$ cat config.mk
export PLATFORM = ihp-sg13g2
export DESIGN_NAME = mac_tx_frame_arbiter
export DESIGN_NICKNAME = d
export VERILOG_FILES = /design/src/rtl/mac_arb_pkg.sv /design/src/rtl/axis_out_reg.sv /design/src/rtl/mac_tx_frame_arbiter.sv
export SDC_FILE = /design/constraint.sdc
export NUM_CORES = 1
export LEC_CHECK = 0
export BUFFER_PORTS_ARGS = -buffer_cell sg13g2_buf_2
export CAP_MARGIN = 20
export CORE_UTILIZATION = 55
export DETAILED_ROUTE_END_ITERATION = 12
export PLACE_DENSITY = 0.86
export SETUP_SLACK_MARGIN = 0.1
export SLEW_MARGIN = 20
export SYNTH_ARGS = -nofsm -noshare
export SYNTH_HDL_FRONTEND = slang
export SYNTH_SLANG_ARGS = --single-unit
$ cat constraint.sdc
create_clock -name i_clk -period 1.9 [get_ports i_clk]
set_input_delay 0.475 -clock i_clk [delete_from_list [all_inputs] [get_ports i_clk]]
set_output_delay 0.475 -clock i_clk [all_outputs]
set_load 0.1 [all_outputs]
$ cat src/rtl/mac_arb_pkg.sv
// Shared types and constants for the MAC TX frame arbiter.
package mac_arb_pkg;

    typedef enum logic [1:0] {
        ARB_IDLE,
        ARB_GNT0,
        ARB_GNT1
    } arb_state_t;

    // Source indices: 0 is the RX->TX echo path, 1 is the local frame generator.
    localparam int SRC_ECHO = 0;
    localparam int SRC_GEN  = 1;

    // One-hot grant vector presented for a given arbiter state.
    function automatic logic [1:0] grant_of(arb_state_t s);
        case (s)
            ARB_GNT0: return 2'b01;
            ARB_GNT1: return 2'b10;
            default:  return 2'b00;
        endcase
    endfunction

endpackage

$ cat src/rtl/axis_out_reg.sv
// Single-entry AXI-Stream register slice carrying {tlast, tdata}.
// Accepts a new beat whenever it is empty or its current beat leaves
// in the same cycle, so it sustains one beat per clock.
module axis_out_reg #(
    parameter int DATA_WIDTH = 8
) (
    input  logic                i_clk,
    input  logic                i_reset_n,
    input  logic [DATA_WIDTH:0] s_beat_i,
    input  logic                s_valid_i,
    output logic                s_ready_o,
    output logic [DATA_WIDTH:0] m_beat_o,
    output logic                m_valid_o,
    input  logic                m_ready_i
);

    logic                valid_q;
    logic [DATA_WIDTH:0] beat_q;

    assign s_ready_o = !valid_q || m_ready_i;
    assign m_valid_o = valid_q;
    assign m_beat_o  = beat_q;

    // Load on upstream handshake; drop valid once the downstream takes the beat.
    always_ff @(posedge i_clk or negedge i_reset_n) begin
        if (!i_reset_n) begin
            valid_q <= 1'b0;
            beat_q  <= '0;
        end else if (s_valid_i && s_ready_o) begin
            valid_q <= 1'b1;
            beat_q  <= s_beat_i;
        end else if (m_ready_i) begin
            valid_q <= 1'b0;
        end
    end

endmodule

$ cat src/rtl/mac_tx_frame_arbiter.sv
// Packet-granular 2:1 round-robin arbiter in front of the MAC TX FIFO.
// A grant lasts from the first beat to the tlast beat, so frames never
// interleave; the IDLE cycle between frames is where the next grant is chosen.
module mac_tx_frame_arbiter
    import mac_arb_pkg::*;
#(
    parameter int DATA_WIDTH = 8,
    parameter int CNT_WIDTH  = 16
) (
    input  logic                  i_clk,
    input  logic                  i_reset_n,
    input  logic                  i_enable,
    input  logic [DATA_WIDTH-1:0] s0_axis_tdata,
    input  logic                  s0_axis_tvalid,
    input  logic                  s0_axis_tlast,
    output logic                  s0_axis_trdy,
    input  logic [DATA_WIDTH-1:0] s1_axis_tdata,
    input  logic                  s1_axis_tvalid,
    input  logic                  s1_axis_tlast,
    output logic                  s1_axis_trdy,
    output logic [DATA_WIDTH-1:0] m_axis_tdata,
    output logic                  m_axis_tvalid,
    output logic                  m_axis_tlast,
    input  logic                  m_axis_trdy,
    output logic [1:0]            o_grant,
    output logic                  o_busy,
    output logic [CNT_WIDTH-1:0]  o_frame_cnt0,
    output logic [CNT_WIDTH-1:0]  o_frame_cnt1
);

    arb_state_t          state_q, state_d;
    logic                ptr_q, ptr_d;
    logic                pick;
    logic [1:0]          grant;
    logic [1:0]          src_valid;
    logic [1:0]          src_last;
    logic [1:0]          src_trdy;
    logic [1:0]          frame_done;
    logic                out_ready;
    logic [DATA_WIDTH:0] in_beat;
    logic [DATA_WIDTH:0] out_beat;
    logic [CNT_WIDTH-1:0] frame_cnt [2];

    assign src_valid  = {s1_axis_tvalid, s0_axis_tvalid};
    assign src_last   = {s1_axis_tlast, s0_axis_tlast};
    assign frame_done = src_valid & src_trdy & src_last;

    // State and round-robin pointer registers.
    always_ff @(posedge i_clk or negedge i_reset_n) begin
        if (!i_reset_n) begin
            state_q <= ARB_IDLE;
            ptr_q   <= 1'(SRC_ECHO);
        end else begin
            state_q <= state_d;
            ptr_q   <= ptr_d;
        end
    end

    // Next-state: choose a source in IDLE, release the grant on the tlast handshake.
    always_comb begin
        state_d = state_q;
        ptr_d   = ptr_q;
        pick    = ptr_q;
        case (state_q)
            ARB_IDLE: begin
                if (i_enable && (|src_valid)) begin
                    pick    = src_valid[ptr_q] ? ptr_q : ~ptr_q;
                    state_d = pick ? ARB_GNT1 : ARB_GNT0;
                end
            end
            ARB_GNT0: begin
                if (frame_done[SRC_ECHO]) begin
                    state_d = ARB_IDLE;
                    ptr_d   = 1'(SRC_GEN);
                end
            end
            ARB_GNT1: begin
                if (frame_done[SRC_GEN]) begin
                    state_d = ARB_IDLE;
                    ptr_d   = 1'(SRC_ECHO);
                end
            end
            default: state_d = ARB_IDLE;
        endcase
    end

    // Outputs decoded from the current state only.
    always_comb begin
        grant   = grant_of(state_q);
        o_grant = grant;
        o_busy  = (state_q != ARB_IDLE) || m_axis_tvalid;
    end

    // Per-source ready gating and frame counters.
    genvar gi;
    generate
        for (gi = 0; gi < 2; gi++) begin : g_src
            logic [CNT_WIDTH-1:0] cnt_q;

            assign src_trdy[gi]   = grant[gi] & out_ready;
            assign frame_cnt[gi]  = cnt_q;

            // Count frames completed by this source; wraps at 2**CNT_WIDTH.
            always_ff @(posedge i_clk or negedge i_reset_n) begin
                if (!i_reset_n) begin
                    cnt_q <= '0;
                end else if (frame_done[gi]) begin
                    cnt_q <= cnt_q + CNT_WIDTH'(1);
                end
            end
        end
    endgenerate

    assign s0_axis_trdy = src_trdy[SRC_ECHO];
    assign s1_axis_trdy = src_trdy[SRC_GEN];
    assign o_frame_cnt0 = frame_cnt[SRC_ECHO];
    assign o_frame_cnt1 = frame_cnt[SRC_GEN];

    // Data mux follows the grant; only the granted source can be taken.
    always_comb begin
        in_beat = grant[SRC_GEN] ? {s1_axis_tlast, s1_axis_tdata}
                                 : {s0_axis_tlast, s0_axis_tdata};
    end

    axis_out_reg #(
        .DATA_WIDTH(DATA_WIDTH)
    ) u_out_reg (
        .i_clk     (i_clk),
        .i_reset_n (i_reset_n),
        .s_beat_i  (in_beat),
        .s_valid_i (|(src_valid & grant)),
        .s_ready_o (out_ready),
        .m_beat_o  (out_beat),
        .m_valid_o (m_axis_tvalid),
        .m_ready_i (m_axis_trdy)
    );

    assign m_axis_tdata = out_beat[DATA_WIDTH-1:0];
    assign m_axis_tlast = out_beat[DATA_WIDTH];

endmodule

==> results of run 1 <==
==> power groups by stage <==
stage | Sequential, W | Clock, W | Combinational (W)
2_1_floorplan | 0.00223 | 0 | 0.000480
3_3_place_gp | 0.00167 | 0 | 0.00131
3_5_place_dp | 0.00167 | 0 | 0.00132
4_1_cts | 0.00166 | 0.000394 | 0.00132
5_1_grt | 0.00167 | 0.000427 | 0.00137
6_report | 0.00165 | 0.000384 | 0.00132
==> final timing paths <==
check	end	depth (start not counted)	slack, ps	from
worst max-delay path	s0_axis_trdy	4	360	m_axis_trdy
max in group asynchronous	o_frame_cnt1[1]$_DFFE_PN0P_	3	950	i_reset_n
worst min register to register	o_frame_cnt1[15]$_DFFE_PN0P_	1	290	o_frame_cnt1[15]$_DFFE_PN0P_
worst min-delay path	o_frame_cnt1[15]$_DFFE_PN0P_	1	290	o_frame_cnt1[15]$_DFFE_PN0P_
worst max register to register	o_frame_cnt0[7]$_DFFE_PN0P_	5	580	o_frame_cnt0[1]$_DFFE_PN0P_
min in group asynchronous	o_frame_cnt0[5]$_DFFE_PN0P_	1	440	i_reset_n
==> stage by stage <==
step | hold slack (ps) | worst slack [ps] | instance area [um2] | std cells | power, W
floorplan | 280.8 | 222.0 | 3741 | 176 | 0.002714
global placement | 264.6 | 318.5 | 4434 | 254 | 0.002978
detailed placement | 268.3 | 265.9 | 4434 | 254 | 0.002993
CTS | 294.3 | 381.9 | 4581 | 266 | 0.003373
global route | 311.3 | 347.2 | 4581 | 266 | 0.003468
finish | 288.2 | 364.7 | 4581 | 266 | 0.003354
==> critical path, stage by stage <==
cell and delay, ps:
buf_2 60, nand2b_1 200, and2_1 130, buf_2 190
==> cells by family (layout without fill, tap and decap cells) <==
group           after synthesis  count (layout)
compound gates                6               6
buf+inv                      10             100
flops                        45              45
simple gates                 67              67
mux                          16              16
xor+xnor                     32              32
==> registers in the layout, indices dropped and copies added, names as in the netlist <==
signal / count
o_frame_cnt0: 16
o_frame_cnt1: 16
ptr_q: 1
state_q: 2
u_out_reg.m_beat_o: 9
u_out_reg.m_valid_o: 1
==> layout make-up <==
| type | count | area, um2 |
|---|---|---|
| Sequential cell | 45 | 2205 |
| Fill cell | 305 | 1934 |
| Multi-Input combinational cell | 121 | 1473 |
| Timing Repair Buffer | 82 | 723.9 |
| Clock buffer | 9 | 130.6 |
| Inverter | 6 | 32.66 |
| Clock inverter | 3 | 16.33 |
==> layer usage <==
metal | wire, um | share of wire | global-route usage | vias up
Metal5 | 0 | 0 | 0 | -
Metal4 | 74 | 0.011 | 0 | 0
Metal3 | 2685 | 0.39 | 0.09884 | 11
Metal2 | 4131 | 0.60 | 0.2022 | 639
Metal1 | - | - | - | 827
==> cells in the final DEF (no fill, tap or decap) <==
master     n
dfrbpq_1  45
nor4_1     4
nand3_1   11
xnor2_1   22
a21oi_2    1
nand2_1   11
o21ai_1    3
buf_1     11
and4_1     5
inv_1      9
buf_4      9
xor2_1    10
nor2b_1    2
and3_1     1
nand4_1   11
and2_1     5
buf_2     71
nor3_1     5
nor4_2     1
nand2b_1   4
mux2_1    16
nor2_1     4
a21oi_1    2
or2_1      1
nor2b_2    1
nand3b_1   1
==> reports/qor.txt, run 1 <==
Gpl congestion -> 0.5736
Least-Margin Pin Slew -> 326.0 ps
Final clock skew -> 5.529 ps
Clock Pin Slew Worst Setup and Hold Paths -> 40 ps
Largest net degree at the start of global routing -> 9
Row cnt -> 21
Net Sw Frac -> 0.3831
Synth area leaders -> dfrbpq_1 (59%), xnor2_1 (8.5%), mux2_1 (7.8%), xor2_1 (3.9%), nand4_1 (3.2%)
CP startpoint kind -> input port
RSZ-0062 raised after global routing -> no
Mapped Nets -> 200
Vias per std cell -> 5.553
Final count of negative-setup-slack endpoints -> 0
Post-Route WL -> 6.891 mm
Synthesized-area fraction occupied by xor and xnor cells -> 0.1243
Final core utilization -> 0.7031
Max VDD drop -> 8970 uV
Cell count after synthesis -> 176
Die extent in x -> 117.4 um
Drt first pass iters -> 4
Post-synthesis mux area share -> 0.07767
IO Count -> 71
Seq/Total Area, Yosys -> 0.5898
Core area -> 6516 um2
Final Cycle Share -> 0.8081
Die area -> 13,790 um2
Post-synth cell types -> 24
Top-area cell type share of the netlist area -> 0.5898
CTS H-tree depth -> 3
Number of well taps -> 0
Hold_buf cts -> 0
Leak Pwr -> 147.4 nW
Synthesis-to-layout area growth -> 22.57%
Setup Buffers After CTS -> 0
Worst slew margin -> 0.8700
Hold Crit Class -> flop to flop
Clk root buf -> buf_4
CTS tree -> built
CP arrival -> 1060 ps
Simple-gate portion of the synthesized area -> 0.1752
Fin. max-slew vios -> 0
Post-detail-place hpwl -> 5.604 mm
Diode count -> 0
I/O Buffers -> 70
Endpoints failing hold -> 0
Tot GR Track Use -> 0.07186
TritonCTS Buffers -> 9
Sequential Power Share -> 0.493
Yosys reg bits -> 45
Via count -> 1,477
First-pass GRT wire length -> 10.90 mm
Die height -> 117.4 um
Wirelength per Cell -> 25.91 um
Share of layout cells above drive strength 1 -> 0.3120
ANT nets after route -> 0
Worst Path Max Fanout -> 6
CTS Buffer Depth -> 2
Pwr Density -> 732.1 nW/um2
Largest family of logic cells by synthesized area -> simple AND/OR/NAND/NOR gates
Status -> complete, no violations
Ys Warns -> 1
Worst Path Required -> 1420 ps
WS Path Type -> input port to output pin
DRC Markers -> 0
Post-cts resize count -> 0
Clk sink count -> 45
Worst skew pair latency -> 230 ps
Most numerous cell in the Yosys netlist -> dfrbpq_1
Switching power -> 0.001285 W
Comb power frac -> 0.392
Cell area after synthesis -> 3738 um2
Initial DRC count -> 78
Max-Cap Viols -> 0
Main synth FF type -> dfrbpq_1
Vias in the first global route -> 1,595
Max-fanout violation count -> 0
Post-synthesis compound-gate area fraction -> 0.01602
Syn avg cell area -> 21.24 um2
Synth cell count leaders -> dfrbpq_1 (45), xnor2_1 (22), mux2_1 (16)
Post-synthesis cell type with the largest combined area -> dfrbpq_1
Min cycle time layout -> 1535 ps
Nets -> 289
Fmax -> 0.6513 GHz
Initial antenna violation count -> 0
Setup crit end kind -> output pin
Clk network pwr share -> 0.114
Fin Setup TNS -> 0 ps
Grt total ovfl -> 0
Pint -> 0.002069 W
Initial Util -> 0.5737
(Power assumes the default switching activity.)
==> inputs of run 2 (changes only) <==
--- a/config.mk
+++ b/config.mk
@@ -7,9 +7,9 @@
 export LEC_CHECK = 0
 export BUFFER_PORTS_ARGS = -buffer_cell sg13g2_buf_2
 export CAP_MARGIN = 20
-export CORE_UTILIZATION = 55
+export CORE_UTILIZATION = 51
 export DETAILED_ROUTE_END_ITERATION = 12
-export PLACE_DENSITY = 0.86
+export PLACE_DENSITY = 0.81
 export SETUP_SLACK_MARGIN = 0.1
 export SLEW_MARGIN = 20
 export SYNTH_ARGS = -nofsm -noshare
==> constraint.sdc (replaced) <==
create_clock -name i_clk -period 1.5 [get_ports i_clk]
set_input_delay 0.375 -clock i_clk [delete_from_list [all_inputs] [get_ports i_clk]]
set_output_delay 0.375 -clock i_clk [all_outputs]
set_load 0.1 [all_outputs]
==> run 2 against run 1 <==
Net effect:
- critical path depth shrank 1
- worst setup slack worse by 190 ps
- clock-buffer cell count is 4 higher
- power up 29%
- register-to-register slack got worse by 300 ps
- cell count rose by 3.4%
- global-route usage fell by 0.12 points
- via count increased by 3.5%
- clock power is 35% higher
- largest cell class unchanged
- largest power group unchanged
==> reports/qor.txt, run 2 (synthesized netlist as in run 1, its figures left out) <==
Status -> complete, no violations
Max VDD drop -> 7098 uV
Clk root buf -> buf_4
Crit path depth -> 3
Clk sink count -> 45
Most common cell after layout, fill and taps aside -> buf_2
Worst Path Max Fanout -> 6
Final Cycle Share -> 0.8835
Die area -> 14,550 um2
Least-Margin Pin Slew -> 336.0 ps
Fin Setup TNS -> 0 ps
Post-placement cell count -> 258
Pint -> 0.002677 W
Worst skew pair latency -> 230 ps
Net Sw Frac -> 0.3820
Vias per std cell -> 5.560
ANT nets after route -> 0
Clock Pin Slew Worst Setup and Hold Paths -> 50 ps
Metal2 Routed Length -> 4.170 mm
Minimum setup slack among reg-to-reg paths -> 280 ps
Most frequent cells in the layout -> buf_2 (70), dfrbpq_1 (41), xnor2_1 (22), buf_1 (19), mux2_1 (16)
CTS Buffer Depth -> 2
Fillers -> 352
Min cycle time layout -> 1325 ps
CTS H-tree depth -> 3
CTS tree -> built
TritonCTS Buffers -> 9
Drt first pass iters -> 4
Synthesis-to-layout area growth -> 25.24%
WHS Path Cells -> 1
Worst reg2reg endpoint -> o_frame_cnt1[12]$_DFFE_PN0P_
RSZ-0062 raised after global routing -> yes
FF-to-FF path depth -> 4
Hold path startpoint -> o_frame_cnt1[15]$_DFFE_PN0P_
Initial Util -> 0.5290
Core area -> 7065 um2
Vias in the first global route -> 1,672
I/O Buffers -> 70
Crit path buffers/inverters -> 2
Crit path cell chain -> nand2b_1 -> inv_1 -> buf_4
Max-Cap Viols -> 0
Die height -> 120.6 um
First-pass GRT wire length -> 11.07 mm
Fin. max-slew vios -> 0
Gpl congestion -> 0.5149
Critical-path top delay cell -> dfrbpq_1
DRC Markers -> 0
Final count of negative-setup-slack endpoints -> 0
Post-Route WL -> 7.122 mm
Nets -> 294
Wirelength per Cell -> 25.90 um
Max incr delay on CP -> 230 ps
Initial DRC count -> 104
Die extent in x -> 120.6 um
Share of layout cells above drive strength 1 -> 0.3345
Switching power -> 0.001655 W
Finished Layout Cells -> 275
Cell family with most CP delay -> buffers and inverters
Worst Hold End -> o_frame_cnt1[15]$_DFFE_PN0P_
Sequential Power Share -> 0.487
Diode count -> 0
Grt total ovfl -> 0
Worst Path Required -> 1120 ps
Pwr Density -> 925.5 nW/um2
Tot GR Track Use -> 0.07065
Hold Crit Class -> flop to flop
Initial antenna violation count -> 0
Number of well taps -> 0
Top sig layer -> Metal4
Leak Pwr -> 176.7 nW
CP arrival -> 950 ps
WS Path Type -> flop to output pin
RR Startpoint -> o_frame_cnt1[3]$_DFFE_PN0P_
Via count -> 1,529
IO Count -> 71
Row cnt -> 22
DR WL Metal3 -> 2.869 mm
Final clock skew -> 7.355 ps
Worst slew margin -> 0.8660
Clk network pwr share -> 0.120
CP startpoint kind -> flop
Fmax -> 0.7546 GHz
Wire length on Metal4 -> 82 um
Max-fanout violation count -> 0
Setup crit end kind -> output pin
Post-detail-place hpwl -> 5.683 mm
Comb power frac -> 0.393
Largest net degree at the start of global routing -> 9
Endpoints failing hold -> 0
run 2: worst register-to-register path: stages, from the launching register on:
cell and delay (ps):
dfrbpq_1 220, and2_1 150, nand4_1 320, nor4_1 250, xor2_1 160
run 2: power groups by stage:
| stage | clock network [W] | logic, W | registers [W] |
|---|---|---|---|
| after detailed placement | 0 | 0.00169 | 0.00213 |
| after floorplan | 0 | 0.000614 | 0.00284 |
| after global routing | 0.000574 | 0.00177 | 0.00214 |
| final | 0.000518 | 0.00170 | 0.00211 |
| after CTS | 0.000532 | 0.00170 | 0.00211 |
| after global placement | 0 | 0.00168 | 0.00212 |
run 2: area by class of cell:
cell class | count | area (um2) | area share
clock inverters | 3 | 16.33 | 0.003488
flip-flops and latches | 45 | 2212 | 0.4725
clock buffers | 13 | 159.7 | 0.03411
repair buffers | 87 | 772.9 | 0.1651
multi-input cells | 121 | 1488 | 0.3178
inverters | 6 | 32.66 | 0.006977
run 2: routing by layer:
metal / vias to the layer above / GRT usage
Metal2: 667 / 0.1858
Metal5: - / 0
Metal1: 848 / -
Metal4: 0 / 0
Metal3: 14 / 0.1061
run 2: worst max-delay path by stage:
stage	start	to
after floorplan	state_q[0]$_DFFE_PN0P_	o_frame_cnt0[14]$_DFFE_PN0P_
after global placement	s1_axis_tvalid	o_frame_cnt1[13]$_DFFE_PN0P_
after detailed placement	s1_axis_tvalid	o_frame_cnt1[13]$_DFFE_PN0P_
after CTS	state_q[0]$_DFFE_PN0P_	o_grant[1]
after global routing	state_q[0]$_DFFE_PN0P_	o_grant[1]
final	state_q[1]$_DFFE_PN0P_	o_grant[1]
run 2: what timing repair did:
item,4_1_cts,5_1_grt
setup endpoints to repair,0,5
hold buffers,0,0
setup buffers,0,1
resized for setup,0,3
run 2: per-stage QoR:
step | area (um2) | util | setup WS, ps | hold WS, ps | total power (W)
final | 4681 | 0.6626 | 174.8 | 279.3 | 0.004332
after global placement | 4476 | 0.6335 | 180.2 | 265.3 | 0.003797
after floorplan | 3754 | - | 100.4 | 280.8 | 0.003451
after global routing | 4681 | 0.6626 | 67.60 | 294.6 | 0.004481
after detailed placement | 4476 | 0.6335 | 154.3 | 271.1 | 0.003821
after CTS | 4652 | 0.6584 | 113.4 | 282.2 | 0.004338
